`src/rtl/screen_pkg.sv`:
```
// Shared constants and types for the text-mode screen writer.
package screen_pkg;

  localparam int unsigned SCR_COLS   = 20;
  localparam int unsigned SCR_ROWS   = 64;
  localparam int unsigned SCR_ADDR_W = 14;

  localparam logic [7:0] CH_SPACE = 8'h20;
  localparam logic [7:0] CH_LF    = 8'h0A;
  localparam logic [7:0] CH_CR    = 8'h0D;
  localparam logic [7:0] CH_BS    = 8'h08;
  localparam logic [7:0] CH_FF    = 8'h0C;

  typedef enum logic {
    IDLE,
    CLEAR
  } writer_state_t;

  function automatic logic is_printable(input logic [7:0] c);
    return (c >= 8'h20) && (c <= 8'h7E);
  endfunction

endpackage

```
`src/rtl/screen_cursor.sv`:
```
// Column/row counter with advance, newline, return, back and home controls.
// Columns wrap into the next row; rows wrap to 0 (no scroll).
module screen_cursor
  import screen_pkg::*;
#(
  parameter int unsigned COLS = SCR_COLS,
  parameter int unsigned ROWS = SCR_ROWS
) (
  input  logic       clk,
  input  logic       rst_n,
  input  logic       advance,
  input  logic       newline,
  input  logic       ret,
  input  logic       back,
  input  logic       home,
  output logic [7:0] x,
  output logic [5:0] y,
  output logic [7:0] x_next,
  output logic [5:0] y_next,
  output logic       at_origin
);

  localparam logic [7:0] XMax = 8'(COLS - 1);
  localparam logic [5:0] YMax = 6'(ROWS - 1);

  logic [5:0] y_inc;

  // Next position; home has priority, then the text-flow controls.
  always_comb begin
    x_next = x;
    y_next = y;
    y_inc  = (y == YMax) ? 6'd0 : y + 6'd1;
    if (home) begin
      x_next = '0;
      y_next = '0;
    end else if (advance) begin
      if (x == XMax) begin
        x_next = '0;
        y_next = y_inc;
      end else begin
        x_next = x + 8'd1;
      end
    end else if (newline) begin
      x_next = '0;
      y_next = y_inc;
    end else if (ret) begin
      x_next = '0;
    end else if (back) begin
      if (x != 8'd0) begin
        x_next = x - 8'd1;
      end else if (y != 6'd0) begin
        x_next = XMax;
        y_next = y - 6'd1;
      end
    end
  end

  // Position register.
  always_ff @(posedge clk or negedge rst_n) begin
    if (!rst_n) begin
      x <= '0;
      y <= '0;
    end else begin
      x <= x_next;
      y <= y_next;
    end
  end

  // Used to detect (0,0) for backspace suppression and sweep completion.
  always_comb begin
    at_origin = (x == 8'd0) && (y == 6'd0);
  end

endmodule

```
`src/rtl/screen_text_writer.sv`:
```
// Character-stream writer for the Screen RAM: cursor tracking, control codes
// and a one-cell-per-cycle clear sweep.
module screen_text_writer
  import screen_pkg::*;
#(
  parameter int unsigned COLS = SCR_COLS,
  parameter int unsigned ROWS = SCR_ROWS
) (
  input  logic                  clk,
  input  logic                  rst_n,
  input  logic                  in_valid,
  output logic                  in_ready,
  input  logic [7:0]            in_char,
  input  logic                  clear_req,
  output logic                  wr_en,
  output logic [SCR_ADDR_W-1:0] wr_addr,
  output logic [7:0]            wr_data,
  output logic [7:0]            cursor_x,
  output logic [5:0]            cursor_y,
  output logic                  busy
);

  writer_state_t state_q;

  logic       accept;
  logic       start_clear;
  logic       cur_advance, cur_newline, cur_ret, cur_back, cur_home;
  logic [7:0] cur_x_next;
  logic [5:0] cur_y_next;
  logic       cur_at_origin;

  logic       sw_advance;
  logic [7:0] sw_x, sw_x_next;
  logic [5:0] sw_y, sw_y_next;
  logic       sw_at_origin;
  logic       unused_sweep;

  // Handshake and byte decode into cursor controls.
  always_comb begin
    in_ready    = (state_q == IDLE) && !clear_req;
    accept      = in_valid && in_ready;
    cur_advance = accept && is_printable(in_char);
    cur_newline = accept && (in_char == CH_LF);
    cur_ret     = accept && (in_char == CH_CR);
    cur_back    = accept && (in_char == CH_BS);
    start_clear = (state_q == IDLE) && (clear_req || (accept && (in_char == CH_FF)));
    // Sweep wraps back to (0,0) after its last cell, which marks completion.
    cur_home    = (state_q == CLEAR) && sw_at_origin;
    sw_advance  = start_clear || ((state_q == CLEAR) && !sw_at_origin);
  end

  screen_cursor #(
    .COLS (COLS),
    .ROWS (ROWS)
  ) u_text_cursor (
    .clk       (clk),
    .rst_n     (rst_n),
    .advance   (cur_advance),
    .newline   (cur_newline),
    .ret       (cur_ret),
    .back      (cur_back),
    .home      (cur_home),
    .x         (cursor_x),
    .y         (cursor_y),
    .x_next    (cur_x_next),
    .y_next    (cur_y_next),
    .at_origin (cur_at_origin)
  );

  // Clear sweep counter walks cells in row-major order.
  screen_cursor #(
    .COLS (COLS),
    .ROWS (ROWS)
  ) u_sweep (
    .clk       (clk),
    .rst_n     (rst_n),
    .advance   (sw_advance),
    .newline   (1'b0),
    .ret       (1'b0),
    .back      (1'b0),
    .home      (1'b0),
    .x         (sw_x),
    .y         (sw_y),
    .x_next    (sw_x_next),
    .y_next    (sw_y_next),
    .at_origin (sw_at_origin)
  );

  assign unused_sweep = ^{sw_x_next, sw_y_next};

  // FSM with registered write port and busy flag.
  always_ff @(posedge clk or negedge rst_n) begin
    if (!rst_n) begin
      state_q <= IDLE;
      wr_en   <= 1'b0;
      wr_addr <= '0;
      wr_data <= '0;
      busy    <= 1'b0;
    end else begin
      wr_en <= 1'b0;
      unique case (state_q)
        IDLE: begin
          if (start_clear) begin
            state_q <= CLEAR;
            busy    <= 1'b1;
            wr_en   <= 1'b1;
            wr_addr <= {sw_y, sw_x};
            wr_data <= CH_SPACE;
          end else if (cur_advance) begin
            wr_en   <= 1'b1;
            wr_addr <= {cursor_y, cursor_x};
            wr_data <= in_char;
          end else if (cur_back && !cur_at_origin) begin
            // Blank the cell the cursor moves back onto.
            wr_en   <= 1'b1;
            wr_addr <= {cur_y_next, cur_x_next};
            wr_data <= CH_SPACE;
          end
        end
        CLEAR: begin
          if (sw_at_origin) begin
            state_q <= IDLE;
            busy    <= 1'b0;
          end else begin
            wr_en   <= 1'b1;
            wr_addr <= {sw_y, sw_x};
            wr_data <= CH_SPACE;
          end
        end
      endcase
    end
  end

endmodule
```
`config.mk`:
```
export PLATFORM = asap7
export DESIGN_NAME = screen_text_writer
export DESIGN_NICKNAME = d
export VERILOG_FILES = /design/src/rtl/screen_pkg.sv /design/src/rtl/screen_cursor.sv /design/src/rtl/screen_text_writer.sv
export SDC_FILE = /design/constraint.sdc
export NUM_CORES = 1
export LEC_CHECK = 0
export BUFFER_PORTS_ARGS = -buffer_cell BUFx2_ASAP7_75t_R
export CORE_ASPECT_RATIO = 1.25
export CORE_MARGIN = 1
export CORE_UTILIZATION = 45
export CORNER = TC
export DETAILED_ROUTE_END_ITERATION = 6
export PLACE_DENSITY = 0.74
export SETUP_SLACK_MARGIN = 15.0
export SLEW_MARGIN = 10
export SYNTH_ARGS = -nofsm -noshare
export SYNTH_HDL_FRONTEND = slang
export SYNTH_SLANG_ARGS = --single-unit
```
`constraint.sdc`:
```
# times in ps, capacitances in fF
create_clock -name clk -period 540 [get_ports clk]
set_input_delay 135 -clock clk [delete_from_list [all_inputs] [get_ports clk]]
set_output_delay 135 -clock clk [all_outputs]
set_load 1 [all_outputs]
```
`asap7_excerpts/config.mk`:
```
# From asap7/config.mk (excerpt)
# A value set with ?= is a default, which the design's own settings replace.
export DONT_USE_CELLS          = *x1p*_ASAP7* *xp*_ASAP7*
export DONT_USE_CELLS          += SDF* ICG*
export IO_PLACER_H             ?= M4
export IO_PLACER_V             ?= M5
export MIN_ROUTING_LAYER       ?= M2
export MIN_CLK_ROUTING_LAYER   ?= M4
export MAX_ROUTING_LAYER       ?= M7
```
`asap7_excerpts/tech.lef`:
```
# From asap7/lef/asap7_tech_1x_201209.lef (excerpt)
LAYER M2
  TYPE ROUTING ;
  DIRECTION HORIZONTAL ;
  WIDTH 0.018 ;
  PITCH 0.045 0.036 ;
END M2
LAYER M3
  TYPE ROUTING ;
  DIRECTION VERTICAL ;
  PITCH 0.036 ;
  WIDTH 0.018 ;
END M3
LAYER M4
  TYPE ROUTING ;
  DIRECTION HORIZONTAL ;
  PITCH 0.048 ;
  WIDTH 0.024 ;
END M4
LAYER M5
  TYPE ROUTING ;
  DIRECTION VERTICAL ;
  PITCH 0.048 ;
  WIDTH 0.024 ;
END M5
LAYER M6
  TYPE ROUTING ;
  DIRECTION HORIZONTAL ;
  PITCH 0.064 ;
  WIDTH 0.032 ;
END M6
LAYER M7
  TYPE ROUTING ;
  DIRECTION VERTICAL ;
  PITCH 0.064 ;
  WIDTH 0.032 ;
  TYPE ROUTING ;
  DIRECTION VERTICAL ;
END M7
# From asap7/lef/asap7sc7p5t_28_R_1x_220121a.lef (excerpt)
SITE asap7sc7p5t
  CLASS CORE ;
  SIZE 0.054 BY 0.270 ;
END asap7sc7p5t
```
`asap7_excerpts/setRC.tcl`:
```
# From asap7/setRC.tcl (excerpt)
# kohm/um and fF/um, for estimates until the routed wires are extracted.
set_layer_rc -layer M2 -resistance 4.62311E-02 -capacitance 1.84542E-01
set_layer_rc -layer M3 -resistance 3.63251E-02 -capacitance 1.53955E-01
set_layer_rc -layer M4 -resistance 2.03083E-02 -capacitance 1.89434E-01
set_layer_rc -layer M5 -resistance 1.93005E-02 -capacitance 1.71593E-01
set_layer_rc -layer M6 -resistance 1.18619E-02 -capacitance 1.76146E-01
set_layer_rc -layer M7 -resistance 1.25311E-02 -capacitance 1.47030E-01
set_wire_rc -signal -resistance 3.23151E-02 -capacitance 1.73323E-01
set_wire_rc -clock -resistance 5.13971E-02 -capacitance 1.44549E-01
```
`asap7_excerpts/cells.lib`:
```
/* Parts of the Liberty data used for synthesis and timing (excerpt, values as in the source).
   Cells: for some kinds of gate, the type with the most instances after synthesis of the first run.
   Some cells of the worst setup path after layout of the first run are included. Delay tables are
   given for some arcs of that path. All files have the units and conditions of the first.
   Everything else is left out. */
/* asap7/lib/NLDM/asap7sc7p5t_INVBUF_RVT_TT_nldm_220122.lib.gz */
library (asap7sc7p5t_INVBUF_RVT_TT_nldm_211120) {
  delay_model : table_lookup;
  capacitive_load_unit (1,ff);
  leakage_power_unit : "1pW";
  time_unit : "1ps";
  voltage_unit : "1V";
  input_threshold_pct_fall : 50;
  input_threshold_pct_rise : 50;
  nom_temperature : 25;
  nom_voltage : 0.7;
  output_threshold_pct_fall : 50;
  output_threshold_pct_rise : 50;
  slew_lower_threshold_pct_fall : 10;
  slew_lower_threshold_pct_rise : 10;
  slew_upper_threshold_pct_fall : 90;
  slew_upper_threshold_pct_rise : 90;
  operating_conditions (PVT_0P7V_25C) {
    process : 1;
    temperature : 25;
    voltage : 0.7;
  }
  cell (BUFx2_ASAP7_75t_R) {
    area : 0.0729;
    leakage_power () {
      value : 136.426;
    }
    pin (Y) {
      direction : output;
      function : "A";
    }
    pin (A) {
      direction : input;
      capacitance : 0.534279;
    }
  }
  cell (INVx1_ASAP7_75t_R) {
    area : 0.04374;
    leakage_power () {
      value : 51.1588;
    }
    pin (Y) {
      direction : output;
      function : "!A";
    }
    pin (A) {
      direction : input;
      capacitance : 0.619928;
    }
  }
}
/* asap7/lib/NLDM/asap7sc7p5t_SEQ_RVT_TT_nldm_220123.lib */
library (asap7sc7p5t_SEQ_RVT_TT_nldm_220123) {
  cell (DFFASRHQNx1_ASAP7_75t_R) {
    area : 0.37908;
    leakage_power () {
      value : 288.555;
    }
    pin (QN) {
      direction : output;
      function : "IQN";
    }
    pin (CLK) {
      direction : input;
      capacitance : 0.462899;
    }
    pin (D) {
      direction : input;
      capacitance : 0.561679;
    }
    pin (RESETN) {
      direction : input;
      capacitance : 0.73979;
    }
    pin (SETN) {
      direction : input;
      capacitance : 1.07945;
    }
    ff (IQN,IQNN) {
      clear : "!SETN";
      clocked_on : "CLK";
      next_state : "!D";
      preset : "!RESETN";
    }
  }
}
/* asap7/lib/NLDM/asap7sc7p5t_SIMPLE_RVT_TT_nldm_211120.lib.gz */
library (asap7sc7p5t_SIMPLE_RVT_TT_nldm_211120) {
  lu_table_template (delay_template_7x7_x1) {
    variable_1 : input_net_transition;
    variable_2 : total_output_net_capacitance;
  }
  cell (AND2x2_ASAP7_75t_R) {
    area : 0.08748;
    leakage_power () {
      value : 149.786;
    }
    pin (Y) {
      direction : output;
      function : "(A * B)";
    }
    pin (A) {
      direction : input;
      capacitance : 0.483326;
    }
    pin (B) {
      direction : input;
      capacitance : 0.526322;
    }
  }
  cell (NOR2x1_ASAP7_75t_R) {
    area : 0.08748;
    pin (Y) {
      direction : output;
      function : "(!A * !B)";
      timing () {
        related_pin : "B";
        timing_sense : negative_unate;
        timing_type : combinational;
        cell_rise (delay_template_7x7_x1) {
          index_1 ("5, 10, 20, 40, 80, 160, 320");
          index_2 ("0.72, 1.44, 2.88, 5.76, 11.52, 23.04, 46.08");
          values ( \
            "8.21993, 11.1629, 16.8677, 28.0452, 50.4656, 95.2178, 184.709", \
            "9.71345, 12.7294, 18.3724, 29.6078, 52.0548, 96.8005, 186.4", \
            "12.2779, 15.8252, 21.623, 32.8967, 55.2697, 99.886, 189.438", \
            "15.6756, 20.4139, 27.8606, 39.4473, 61.8779, 106.531, 195.971", \
            "19.9003, 26.358, 36.3008, 51.8688, 75.5422, 120.47, 208.914", \
            "25.2662, 33.8815, 47.4124, 68.0857, 99.8104, 147.629, 237.408", \
            "31.9081, 43.0836, 61.2083, 89.1961, 132.093, 195.567, 292.277" \
          );
        }
      }
    }
    pin (A) {
      direction : input;
      capacitance : 1.00136;
    }
    pin (B) {
      direction : input;
      capacitance : 1.01718;
    }
  }
  cell (OR3x1_ASAP7_75t_R) {
    area : 0.08748;
    leakage_power () {
      value : 98.7865;
    }
    pin (Y) {
      direction : output;
      function : "(A) + (B) + (C)";
    }
    pin (A) {
      direction : input;
      capacitance : 0.591509;
    }
    pin (B) {
      direction : input;
      capacitance : 0.553062;
    }
    pin (C) {
      direction : input;
      capacitance : 0.553348;
    }
  }
  cell (OR5x1_ASAP7_75t_R) {
    area : 0.11664;
    pin (Y) {
      direction : output;
      function : "(A) + (B) + (C) + (D) + (E)";
      timing () {
        related_pin : "E";
        timing_sense : positive_unate;
        timing_type : combinational;
        cell_fall (delay_template_7x7_x1) {
          index_1 ("5, 10, 20, 40, 80, 160, 320");
          index_2 ("0.72, 1.44, 2.88, 5.76, 11.52, 23.04, 46.08");
          values ( \
            "45.4282, 49.9858, 57.2298, 69.0952, 89.6148, 127.793, 202.651", \
            "46.5301, 51.051, 58.3369, 70.1981, 90.7104, 128.885, 203.747", \
            "48.4148, 52.9409, 60.2208, 72.0801, 92.6114, 130.787, 205.631", \
            "51.6454, 56.1852, 63.4548, 75.3126, 95.836, 134.026, 208.878", \
            "56.4926, 61.1164, 68.4875, 80.4544, 101.062, 139.182, 214.048", \
            "62.7173, 67.5539, 75.1443, 87.3886, 108.389, 146.953, 221.826", \
            "71.0968, 76.2651, 84.3625, 97.1768, 118.579, 157.382, 232.573" \
          );
        }
      }
    }
    pin (A) {
      direction : input;
      capacitance : 0.516661;
    }
    pin (B) {
      direction : input;
      capacitance : 0.469667;
    }
    pin (C) {
      direction : input;
      capacitance : 0.468006;
    }
    pin (D) {
      direction : input;
      capacitance : 0.468636;
    }
    pin (E) {
      direction : input;
      capacitance : 0.505944;
    }
  }
}
```
==> After elaboration in Yosys (flattened, before gate mapping) <==
Cells that the tools add are included.
{ "op_classes": {"reduce_logical": 28, "n_lt_le_gt_ge": 2, "mux": 39, "n_addsub": 6, "eq_ne": 12, "bitwise": 1} }
{ "op_table": {"columns": ["operator", "count"], "rows": [
  ["$mux W8", 13],
  ["$mux W6", 10],
  ["$mux W14", 4],
  ["$eq A8 B4 Y1 const B", 4],
  ["$pmux W14 S2", 1],
  ["$add A8 B1 Y8 const B", 2],
  ["$eq A8 B5 Y1 const B", 2],
  ["$logic_not A8 Y1", 2],
  ["$pmux W8 S2", 1],
  ["$logic_and A1 B1 Y1", 14],
  ["$add A6 B1 Y6 const B", 2],
  ["$eq A6 B6 Y1 const B", 2],
  ["$logic_not A6 Y1", 2],
  ["$ge A8 B6 Y1 const B", 1],
  ["$le A8 B7 Y1 const B", 1],
  ["$reduce_bool A8 Y1", 1],
  ["$sub A8 B1 Y8 const B", 1],
  ["$mux W1", 7],
  ["$pmux W1 S2", 3],
  ["$reduce_and A2 Y1", 3],
  ["$reduce_bool A6 Y1", 1],
  ["$sub A6 B1 Y6 const B", 1],
  ["$ne A2 B2 Y1 const B", 2],
  ["$ne A4 B3 Y1 const B", 1],
  ["other kinds (4)", 7]
]} }
{ "totals": {"output_inout_bits": 39, "reg_bits": 53, "wordCells": 97} }

==> Logic depth before layout (Yosys ltp) <==
Gate-level depths: netlist of the first run.
{ "logic_depth": {"ltp_word": 13, "mapped_depth": 9} }

==> Cells and area by module <==
A second synthesis of the first run with hierarchy kept.
{ "unflattened": {"cells_unflattened": 500, "area_unflattened_um2": 64.021} }
{ "by_module_without_submodules": {"columns": ["mod", "area_per_inst_um2", "instances", "seq_area_each_um2", "cells_per_inst"], "rows": [
  ["screen_text_writer", 23.153, 1, 9.098, 159],
  ["screen_cursor at u_text_cursor", 20.514, 1, 5.307, 170],
  ["screen_cursor at u_sweep", 20.354, 1, 5.307, 171]
]} }

==> Worst setup path before layout of the first run <==
No wires, ideal clock.
{ "synth_path": {"path_kind": "input -> register", "from": "input in_char[4]", "to": "register u_sweep.x[7]", "required_time_ps": 511.8, "setup_slack_ps": 89.3, "t_arrival_ps": 422.5, "path_buffers": 2, "path_stages": 9, "path_cell_list": "OR4x1 OR5x1 OA21x2 BUFx3 OR3x1 BUFx3 OR4x1 NOR2x1 XNOR2x1"} }
{ "synth_via": {"elab_chain_len": 5} }
{ "synth_lines": {"columns": ["item", "line", "source"], "rows": [
  ["start: declaration", "screen_text_writer.sv:13", "input logic [7:0] in_char,"],
  ["$eq A8 B4 Y1", "screen_text_writer.sv:46", "start_clear = (state_q == IDLE) && (clear_req || (accept && (in_char == CH_FF)));"],
  ["$logic_and A1 B1 Y1", "screen_text_writer.sv:46", null],
  ["$logic_or A1 B1 Y1", "screen_text_writer.sv:46", null],
  ["$logic_and A1 B1 Y1", "screen_text_writer.sv:46", null],
  ["$logic_or A1 B1 Y1", "screen_text_writer.sv:49", "sw_advance = start_clear || ((state_q == CLEAR) && !sw_at_origin);"],
  ["end signal: assignment", "screen_cursor.sv:64", "x <= x_next;"],
  ["end: declaration", "screen_cursor.sv:16", "output logic [7:0] x,"]
]} }
No other way between the ends.
A chain may end at the register's enable or synchronous reset.

==> Final worst setup path of the first run <==
{ "layout_path": {"from": "input in_char[5]", "to": "register u_sweep.y[5]"} }
{ "layout_via": {"elab_chain_len": 6} }
{ "layout_lines": {"columns": ["item", "line", "source"], "rows": [
  ["$eq A8 B4 Y1", "screen_text_writer.sv:46", null],
  ["$logic_and A1 B1 Y1", "screen_text_writer.sv:46", null],
  ["$logic_or A1 B1 Y1", "screen_text_writer.sv:46", null],
  ["$logic_and A1 B1 Y1", "screen_text_writer.sv:46", null],
  ["$logic_or A1 B1 Y1", "screen_text_writer.sv:49", null],
  ["$reduce_and A2 Y1 (no source line)", null, null],
  ["end signal: assignment", "screen_cursor.sv:65", "y <= y_next;"],
  ["end: declaration", "screen_cursor.sv:17", "output logic [5:0] y,"]
]} }
No other way between the ends.

==> The excerpt's cells in the synthesized netlist of the first run <==
{ "synth_cells_by_type": {"columns": ["lib_cell", "count", "total_area_um2"], "rows": [
  ["INVx1", 53, 2.318],
  ["DFFASRHQNx1", 52, 19.712],
  ["OR3x1", 26, 2.274],
  ["BUFx2", 24, 1.750],
  ["AND2x2", 15, 1.312],
  ["NOR2x1", 15, 1.312],
  ["OR5x1", 6, 0.700],
  ["other types (30)", 192, 22.526],
  ["all cells", 383, 51.905]
]} }

==> Slew, load and delay along the final worst setup path of the first run <==
With extracted wires. A load is pins plus wire; the timer also models wire resistance, so a delay can differ from the table's value at that load.
{ "layout_path_start": {"path_kind": "input -> register", "input_arrival_ps": 135.0} }
{ "layout_arcs": {"columns": ["lib_cell", "pins", "edge_in_out", "wire_delay_in_ps", "in_slew_ps", "load_cap_fF", "arc_delay_ps"], "rows": [
  ["BUFx2", "A->Y", "fall->fall", 0.0, 0.1, 3.14, 20.2],
  ["OR4x1", "C->Y", "fall->fall", 0.2, 15.6, 1.45, 42.2],
  ["OR5x1", "E->Y", "fall->fall", 0.2, 19.4, 3.03, 60.6],
  ["OA21x2", "A1->Y", "fall->fall", 0.2, 33.2, 8.31, 43.6],
  ["OR5x1", "E->Y", "fall->fall", 0.9, 36.7, 3.81, 66.6],
  ["OR5x1", "E->Y", "fall->fall", 0.2, 39.7, 2.16, 59.7],
  ["NOR2x1", "B->Y", "fall->rise", 0.1, 27.5, 1.56, 18.0],
  ["XNOR2x1", "B->Y", "rise->rise", 0.1, 22.9, 0.66, 23.2]
]} }
{ "layout_path_end": {"t_arrival_ps": 471.2, "required_time_ps": 579.7, "setup_slack_ps": 108.5} }

==> results of run 1 <==
[cells by family (layout without fill, tap and decap cells)]
family / count (synthesis) / in the layout
other: 2 / 53
AND/OR/NAND/NOR: 128 / 128
flip-flops: 52 / 52
AO/OA/AOI/OAI: 103 / 103
XOR/XNOR: 16 / 16
buffers and inverters: 82 / 117
[per-stage QoR]
step	instance area (um2)	util	hold WS [ps]	std cells	worst slack [ps]
floorplan	54.1	-	55.1	434	89.3
finish	59.6	0.525	56.0	557	109
CTS	59.6	0.525	56.7	557	113
global route	59.6	0.525	57.5	557	106
detailed placement	58.8	0.517	57.7	549	44.1
global placement	58.8	0.517	56.8	549	45.6
[flip-flops by register name, indices dropped and copies added, names as in the netlist]
name / count
wr_addr: 14
u_sweep.x: 8
u_text_cursor.x: 8
wr_data: 7
u_sweep.y: 6
u_text_cursor.y: 6
busy: 1
state_q: 1
wr_en: 1
[routing by layer]
metal  up-vias  global-route usage  wire (um)
M4          52              0.0140         98
M2        2197               0.183        392
M3         278               0.193        621
M5           0              0.0299         55
M1        1473                   -          -
M7           -                   0          0
M6           0                   0          0
[path summary, 6_finish.rpt]
check	end	slack [ps]	cells after the start
setup / recovery	u_sweep.y[5]	109	8
hold / removal	wr_addr[7]	56	1
setup reg to reg	wr_addr[12]	128	8
hold reg to reg	wr_addr[7]	56	1
max in group asynchronous	wr_addr[13]	378	1
min in group asynchronous	wr_addr[4]	116	1
[area by class of cell]
cell class | count | area (um2) | area share
Clock buffer | 7 | 0.787 | 0.0132
Clock inverter | 1 | 0.0729 | 0.00122
Inverter | 54 | 2.38 | 0.0399
Multi-Input combinational cell | 247 | 27.6 | 0.463
Sequential cell | 52 | 19.7 | 0.331
Tap cell | 88 | 2.57 | 0.0430
Tie cell | 53 | 2.32 | 0.0389
Timing Repair Buffer | 55 | 4.16 | 0.0697
[cells in the final DEF, fill, tap and decap left out, types with 6 or more instances in the layout]
cell type / n
AND2x2: 15
AND3x1: 12
AND4x1: 11
AO21x1: 15
AO221x1: 6
AO22x1: 10
AOI21x1: 11
BUFx2: 50
DFFASRHQNx1: 52
INVx1: 53
NAND2x1: 12
NOR2x1: 15
OA211x2: 12
OA21x2: 13
OA222x2: 7
OAI21x1: 10
OAI22x1: 7
OR2x2: 9
OR3x1: 26
OR4x1: 13
OR5x1: 6
TIEHIx1: 52
XNOR2x2: 9
[synthesized netlist by cell type, drive strengths merged (9+ instances only)]
| library cell | count | area (um2) |
|---|---|---|
| AO21 | 16 | 1.41 |
| INV | 54 | 2.38 |
| NOR2 | 15 | 1.31 |
| OAI21 | 10 | 1.17 |
| XNOR2 | 11 | 1.79 |
| AO22 | 10 | 1.31 |
| OA211 | 12 | 1.40 |
| BUF | 28 | 2.10 |
| NAND2 | 12 | 1.05 |
| AND4 | 11 | 1.12 |
| OR3 | 26 | 2.27 |
| OR4 | 13 | 1.33 |
| AND3 | 12 | 1.05 |
| OR2 | 9 | 0.787 |
| AOI21 | 11 | 1.28 |
| OA21 | 13 | 1.33 |
| DFFASRHQN | 52 | 19.7 |
| AND2 | 15 | 1.31 |
[report_power, final]
group | internal, mW | switching [mW]
sequential | 0.0739 | 0.000549
combinational | 0.00292 | 0.00808
clock | 0.0272 | 0.0369
==> flow_summary.json, run 1 <==
{
  "status": "finished clean",
  "clock-sinks": 52,
  "async_flop_share": 1.00,
  "relSlewSlack": 0.283,
  "synth-seq-cells": 52,
  "path_clk_slew_ps": 31,
  "drv_slew": 0,
  "synth_compound_area_frac": 0.246,
  "post-route-drc-count": 0,
  "drtIter0Drc": 141,
  "synthCells": 383,
  "worstPathMaxFanout": 11,
  "grt_usage": 0.0868,
  "yosysWarningCount": 1,
  "max-vdd-ir-drop_v": 0.00104,
  "wl_per_cell_um": 2.10,
  "max_cap_violations": 0,
  "start_util": 0.457,
  "cellLeakagePower_nw": 51.8,
  "wl_mm": 1.17,
  "num_rows": 44,
  "die_w_um": 11.6,
  "avgSynthCellArea_um2": 0.136,
  "areaGrowthSynthToFinish_pct": 14.9,
  "grt_pass1_wl_mm": 1.81,
  "yosysSeqAreaShare": 0.380,
  "postCtsSetupBuffers": 0,
  "grt_overflow_total": 0,
  "crit_family": "simple AND/OR/NAND/NOR gates",
  "worst_path_max_delay_cell": "OR5x1",
  "synth_comb_area_leader": "compound AO/OA/AOI/OAI gates",
  "io_buffers": 49,
  "rsz0062_at_grt": "no",
  "core_area_um2": 114,
  "skew_ps": 4.65,
  "power_density_nw_per_um2": 2510,
  "synth.distinct_cells": 37,
  "crit_path_cell_trace": "BUFx2 > OR4x1 > OR5x1 > OA21x2 > OR5x1 > OR5x1 > NOR2x1 > XNOR2x1",
  "pin_count": 51,
  "grt_max_degree": 53,
  "htree_levels": 2,
  "fp.dieH_um": 14.0,
  "setup_viol": 0,
  "fillerInstances": 617,
  "startpoint_type": "input pin",
  "worstHoldPathType": "flip-flop to flip-flop",
  "worstMarginPinSlew_ps": 229,
  "critPathMostFrequentCell": "OR5x1",
  "synthFlopType": "DFFASRHQNx1",
  "clockRootBuffer": "BUFx4",
  "critPathKind": "input pin to flip-flop",
  "max_freq_mhz": 2320,
  "tritoncts": "done",
  "reg2reg_from": "u_text_cursor.x[3]",
  "cpPeakStageDelay_ps": 67,
  "avgViaCountPerCell": 7.18,
  "cp.arrival_ps": 471,
  "via_count": 4000,
  "cts_buffers": 5,
  "cp_num_buf_inv": 1,
  "clock_latency_ps": 60,
  "gp_congestion": 0.611,
  "synth_xor_area_frac": 0.0500,
  "die_area_um2": 163,
  "synthAdderAreaFrac": 0,
  "dpl.hpwl_um": 872,
  "diodes": 0,
  "ant_nets": 0,
  "p_total_mw": 0.150,
  "setup-tns-final_ps": 0,
  "cts_hold_buf": 0,
  "cts_resized": 0,
  "grt_pass1_vias": 3621,
  "period_share": 0.799,
  "hold_viol_final": 0,
  "endpoint_kind": "flip-flop",
  "synthesis.area_um2": 51.9,
  "period_needed_ps": 431,
  "cts_buffer_depth": 2,
  "yosys.area_share.simple": 0.237,
  "drive_above_1_share": 0.296,
  "drtPass1Iterations": 4,
  "critPathLaunch": "in_char[5]",
  "critPathRequiredTime_ps": 580,
  "final_net_count": 480,
  "min_from": "wr_addr[7]"
}
Power figures use the tool's default switching activity.
==> run 2, diff against run 1 <==
--- a/config.mk
+++ b/config.mk
@@ -5,13 +5,14 @@
 export SDC_FILE = /design/constraint.sdc
 export NUM_CORES = 1
 export LEC_CHECK = 0
+export ABC_AREA = 1
 export BUFFER_PORTS_ARGS = -buffer_cell BUFx2_ASAP7_75t_R
 export CORE_ASPECT_RATIO = 1.25
 export CORE_MARGIN = 1
 export CORE_UTILIZATION = 45
 export CORNER = TC
 export DETAILED_ROUTE_END_ITERATION = 6
-export PLACE_DENSITY = 0.74
+export PLACE_DENSITY = 0.76
 export SETUP_SLACK_MARGIN = 15.0
 export SLEW_MARGIN = 10
 export SYNTH_ARGS = -nofsm -noshare
==> constraint.sdc (replaced) <==
# times in ps, capacitances in fF
create_clock -name clk -period 390 [get_ports clk]
set_input_delay 97.5 -clock clk [delete_from_list [all_inputs] [get_ports clk]]
set_output_delay 97.5 -clock clk [all_outputs]
set_load 1 [all_outputs]
==> flow_summary.json, run 2 <==
{
  "status": "finished clean",
  "final_common_cell": "INVx1",
  "tritoncts": "done",
  "critPathRequiredTime_ps": 431,
  "synth_area_leaders": "DFFASRHQNx1 33%, NOR2x1 7.0%, XOR2x2 6.2%",
  "gp_congestion": 0.560,
  "critPathKind": "flip-flop to flip-flop",
  "worstPathMaxFanout": 18,
  "die_area_um2": 181,
  "final_net_count": 579,
  "max_cap_violations": 0,
  "synth-seq-cells": 52,
  "postCtsSetupBuffers": 0,
  "htree_levels": 2,
  "core_area_um2": 130,
  "max_freq_mhz": 2780,
  "dpl.hpwl_um": 940,
  "drive_above_1_share": 0.294,
  "wl_mm": 1.18,
  "ant_nets": 0,
  "synthesis.area_um2": 59.1,
  "fp.dieH_um": 14.8,
  "cts_hold_buf": 0,
  "cellLeakagePower_nw": 55.8,
  "clockRootBuffer": "BUFx4",
  "power_density_nw_per_um2": 8040,
  "relSlewSlack": 0.372,
  "cp.arrival_ps": 401,
  "grt_pass1_wl_mm": 1.90,
  "yosysMostFrequentCell": "INVx1",
  "hold_viol_final": 0,
  "dp.cells": 654,
  "reg_top3": "wr_addr: 14 flops, u_sweep.x: 8 flops, u_text_cursor.x: 8 flops",
  "avgViaCountPerCell": 6.45,
  "cts_buffer_depth": 2,
  "cts_buffers": 5,
  "drv_slew": 0,
  "yosysWarningCount": 1,
  "mostFrequentLayoutCells": "71 x INVx1, 52 x DFFASRHQNx1, 52 x TIEHIx1, 50 x BUFx2, 47 x NOR2x1",
  "period_share": 0.921,
  "synthTopCellsByCount": "71 x INVx1, 52 x DFFASRHQNx1, 47 x NOR2x1",
  "grt_max_degree": 53,
  "rsz0062_at_grt": "no",
  "via_count": 4270,
  "async_flop_share": 1.00,
  "diodes": 0,
  "yosysSeqAreaShare": 0.333,
  "io_buffers": 49,
  "path_clk_slew_ps": 29,
  "synthCells": 459,
  "grt_overflow_total": 0,
  "clock-sinks": 52,
  "post-route-drc-count": 0,
  "synthFlopType": "DFFASRHQNx1",
  "largest_register_ffs": 14,
  "fin_cells": 662,
  "start_util": 0.456,
  "endpoint_kind": "flip-flop",
  "wl_per_cell_um": 1.78,
  "worstHoldPathType": "input pin to flip-flop",
  "clock_latency_ps": 59,
  "setup-tns-final_ps": 0,
  "grt_pass1_vias": 4026,
  "yosys.area.top_type_share": 0.333,
  "worstMarginPinSlew_ps": 201,
  "startpoint_type": "flip-flop",
  "setup_viol": 0,
  "drtIter0Drc": 75,
  "max-vdd-ir-drop_v": 0.00254,
  "cts_resized": 0,
  "num_rows": 47,
  "skew_ps": 5.08,
  "period_needed_ps": 359,
  "drtPass1Iterations": 3,
  "synth.distinct_cells": 37,
  "die_w_um": 12.3,
  "areaGrowthSynthToFinish_pct": 15.5,
  "yosys.area.top_type": "DFFASRHQNx1",
  "pin_count": 51,
  "avgSynthCellArea_um2": 0.129,
  "grt_usage": 0.0816,
  "largest_register": "wr_addr"
}
## run 2: final timing paths
kind	start	depth (start not counted)	slack [ps]	to
max	u_text_cursor.y[0]	9	31	wr_addr[1]
min reg2reg	wr_data[5]	1	59	wr_data[5]
min in group asynchronous	rst_n	2	61	u_text_cursor.y[3]
max reg2reg	u_text_cursor.y[0]	9	31	wr_addr[1]
max in group asynchronous	rst_n	2	266	wr_addr[9]
min	in_char[3]	2	59	wr_data[3]
## run 2: area by class of cell
cell class | instances | area [um2]
tie cells | 53 | 2.32
well taps | 94 | 2.74
fillers | 688 | 61.2
inverters | 76 | 3.53
repair buffers | 65 | 5.03
multi-input cells | 314 | 34.1
clock buffers | 7 | 0.787
clock inverters | 1 | 0.0729
flip-flops and latches | 52 | 19.7
## run 2: logic make-up after synthesis
group / after synthesis / share of synthesized area
simple gates: 168 / 0.289
other cells: 2 / 0.00148
xor+xnor: 25 / 0.0678
flops: 52 / 0.333
compound gates: 121 / 0.220
buf+inv: 91 / 0.0881
## run 2: per-stage QoR
step           cell area (um2)  hold slack, ps  setup slack (ps)   util  power, mW
2_1_floorplan             61.3            55.2              25.3      -      0.415
3_3_place_gp              67.4            58.7              9.61  0.521      0.464
3_5_place_dp              67.4            59.1              5.53  0.521      0.467
4_1_cts                   68.3            57.4              33.1  0.527      0.552
5_1_grt                   68.3            54.8              19.3  0.527      0.571
6_report                  68.3            59.3              30.6  0.527      0.549
## run 2: report_power, final
| group | internal [mW] | switching, mW | total (mW) |
|---|---|---|---|
| registers | 0.197 | 0.0403 | 0.237 |
| logic | 0.113 | 0.111 | 0.224 |
| clock network | 0.0377 | 0.0503 | 0.0880 |
| total | 0.348 | 0.202 | 0.549 |
## run 2: per-layer routing
| layer | vias to the layer above | routed length (um) | global-route usage |
|---|---|---|---|
| M1 | 1637 | - | - |
| M2 | 2375 | 396 | 0.163 |
| M3 | 209 | 665 | 0.193 |
| M4 | 49 | 70 | 0.0106 |
| M5 | 0 | 49 | 0.0235 |
| M6 | 0 | 0 | 0 |
| M7 | - | 0 | 0 |
## run 2: worst max-delay path: stages (launching register included)
cell and delay, ps:
DFFASRHQNx1 85, NAND2x1 42, NOR2x1 33, AND3x1 29, AO21x2 33, AND2x4 26, NAND2x2 21, INVx6 25
AO21x1 31, OAI21x1 13
==> run 3, diff against run 2 <==
--- a/config.mk
+++ b/config.mk
@@ -7,11 +7,12 @@
 export LEC_CHECK = 0
 export ABC_AREA = 1
 export BUFFER_PORTS_ARGS = -buffer_cell BUFx2_ASAP7_75t_R
-export CORE_ASPECT_RATIO = 1.25
+export CORE_ASPECT_RATIO = 2
 export CORE_MARGIN = 1
 export CORE_UTILIZATION = 45
 export CORNER = TC
 export DETAILED_ROUTE_END_ITERATION = 6
+export MAX_ROUTING_LAYER = M5
 export PLACE_DENSITY = 0.76
 export SETUP_SLACK_MARGIN = 15.0
 export SLEW_MARGIN = 10
==> flow_summary.json, run 3 (synthesized netlist as in run 2, its figures left out) <==
{
  "core_area_um2": 128,
  "num_rows": 59,
  "pin_count": 51,
  "ff_latch_area_um2": 19.7,
  "status": "finished clean",
  "drtPass1Iterations": 4,
  "worstHoldPathType": "flip-flop to flip-flop",
  "clock_latency_ps": 60,
  "clkPwrFrac": 0.143,
  "ant_nets": 0,
  "rsz0062_at_grt": "no",
  "skew_ps": 3.96,
  "reg_top3": "wr_addr: 14 flops, u_sweep.x: 8 flops, u_text_cursor.x: 8 flops",
  "setup-tns-final_ps": 0,
  "htree_levels": 2,
  "wl_m4_um": 60,
  "cellLeakagePower_nw": 56.4,
  "gp_congestion": 0.645,
  "fillerInstances": 735,
  "relSlewSlack": 0.233,
  "worstPathMaxFanout": 18,
  "place_area_um2": 68.2,
  "critPathRequiredTime_ps": 432,
  "final_common_cell": "INVx1",
  "endpoint_kind": "flip-flop",
  "pwr-share-comb": 0.416,
  "path_clk_slew_ps": 30,
  "critPathKind": "flip-flop to flip-flop",
  "switching_power_mw": 0.206,
  "drv_slew": 0,
  "multiInputGateArea_um2": 34.1,
  "period_share": 0.909,
  "fp.dieH_um": 18.2,
  "die_area_um2": 184,
  "clockRootBuffer": "BUFx4",
  "final_area_um2": 69.1,
  "avgViaCountPerCell": 6.26,
  "diodes": 0,
  "mostFrequentLayoutCells": "71 x INVx1, 52 x DFFASRHQNx1, 52 x TIEHIx1, 49 x BUFx2, 47 x NOR2x1",
  "cp.arrival_ps": 397,
  "clock-sinks": 52,
  "max-vdd-ir-drop_v": 0.00261,
  "wl_m2_um": 358,
  "worstMarginPinSlew_ps": 245,
  "wl_mm": 1.29,
  "dpl.hpwl_mm": 1.05,
  "start_util": 0.461,
  "io_buffers": 49,
  "grt_usage": 0.116,
  "max_freq_mhz": 2820,
  "post-route-drc-count": 0,
  "largest_register": "wr_addr",
  "setup_viol": 0,
  "max_cap_violations": 0,
  "period_needed_ps": 354,
  "pwr-share-seq": 0.441,
  "hold_viol_final": 0,
  "switching_share": 0.381,
  "drtIter0Drc": 54,
  "grt_pass1_wl_mm": 2.05,
  "wl_m3_um": 819,
  "cts_buffers": 5,
  "wl_per_cell_um": 1.87,
  "die_w_um": 10.1,
  "grt_pass1_vias": 4228,
  "grt_overflow_total": 0,
  "largest_register_ffs": 14,
  "grt_max_degree": 53,
  "final_net_count": 583,
  "drive_above_1_share": 0.298,
  "cts_buffer_depth": 2,
  "p_int_mw": 0.336,
  "power_density_nw_per_um2": 7840,
  "cts_resized": 0,
  "tritoncts": "done",
  "startpoint_type": "flip-flop",
  "via_count": 4310,
  "p_total_mw": 0.542,
  "areaGrowthSynthToFinish_pct": 17.0
}
-- run 3: area by class of cell --
class,instances,share of cell area
multi-input combinational,314,0.493
sequential,52,0.285
timing repair buffer,69,0.0778
inverter,76,0.0510
tap,118,0.0498
tie,53,0.0335
clock buffer,5,0.00738
clock inverter,2,0.00211
-- run 3: per-stage QoR --
stage	instances	utilization	setup WS, ps	hold WS (ps)
2_1_floorplan	510	-	25.3	55.2
3_3_place_gp	679	0.532	3.60	57.9
3_5_place_dp	679	0.532	-6.03	59.0
4_1_cts	686	0.537	26.4	55.4
5_1_grt	689	0.539	23.5	55.4
6_report	689	0.539	35.6	57.0
-- run 3: metal layers --
metal  up-vias  GRT usage  share of wire
M4          46    0.00992          0.047
M3         203      0.235           0.64
M2        2417      0.147           0.28
M5           0     0.0274          0.040
M6           0          -              0
M1        1644          -              -
M7           -          -              0
-- run 3: timing repair --
action                                  in CTS  in global routing
endpoints found under the setup margin       0                  5
hold buffers                                 0                  0
setup buffers                                0                  3
-- run 3: final timing paths --
check                                   startpoint            to  slack (ps)  cells past startpoint
min in group asynchronous                    rst_n  u_sweep.x[3]          81                      1
worst max-delay path            u_text_cursor.x[2]   wr_addr[11]          36                     10
max in group asynchronous                    rst_n   wr_addr[11]         257                      1
worst max register to register  u_text_cursor.x[2]   wr_addr[11]          36                     10
worst min-delay path                    wr_data[5]    wr_data[5]          57                      1
worst min register to register          wr_data[5]    wr_data[5]          57                      1
-- run 3: worst max-delay path, cell delays in order (launching register included) --
cell	delay, ps
DFFASRHQNx1	92
NAND2x2	34
NOR2x2	25
NAND3x2	22
INVx4	11
AO21x2	29
AND2x4	26
NAND2x2	21
INVx6	26
AO21x1	32
OAI21x1	13
-- run 3: power by group through the flow --
stage	Clock [mW]	Combinational (mW)	Sequential, mW
4_1_cts	0.0789	0.227	0.239
6_report	0.0773	0.226	0.239
3_3_place_gp	0	0.223	0.243
3_5_place_dp	0	0.226	0.244
2_1_floorplan	0	0.181	0.235
5_1_grt	0.0812	0.238	0.242
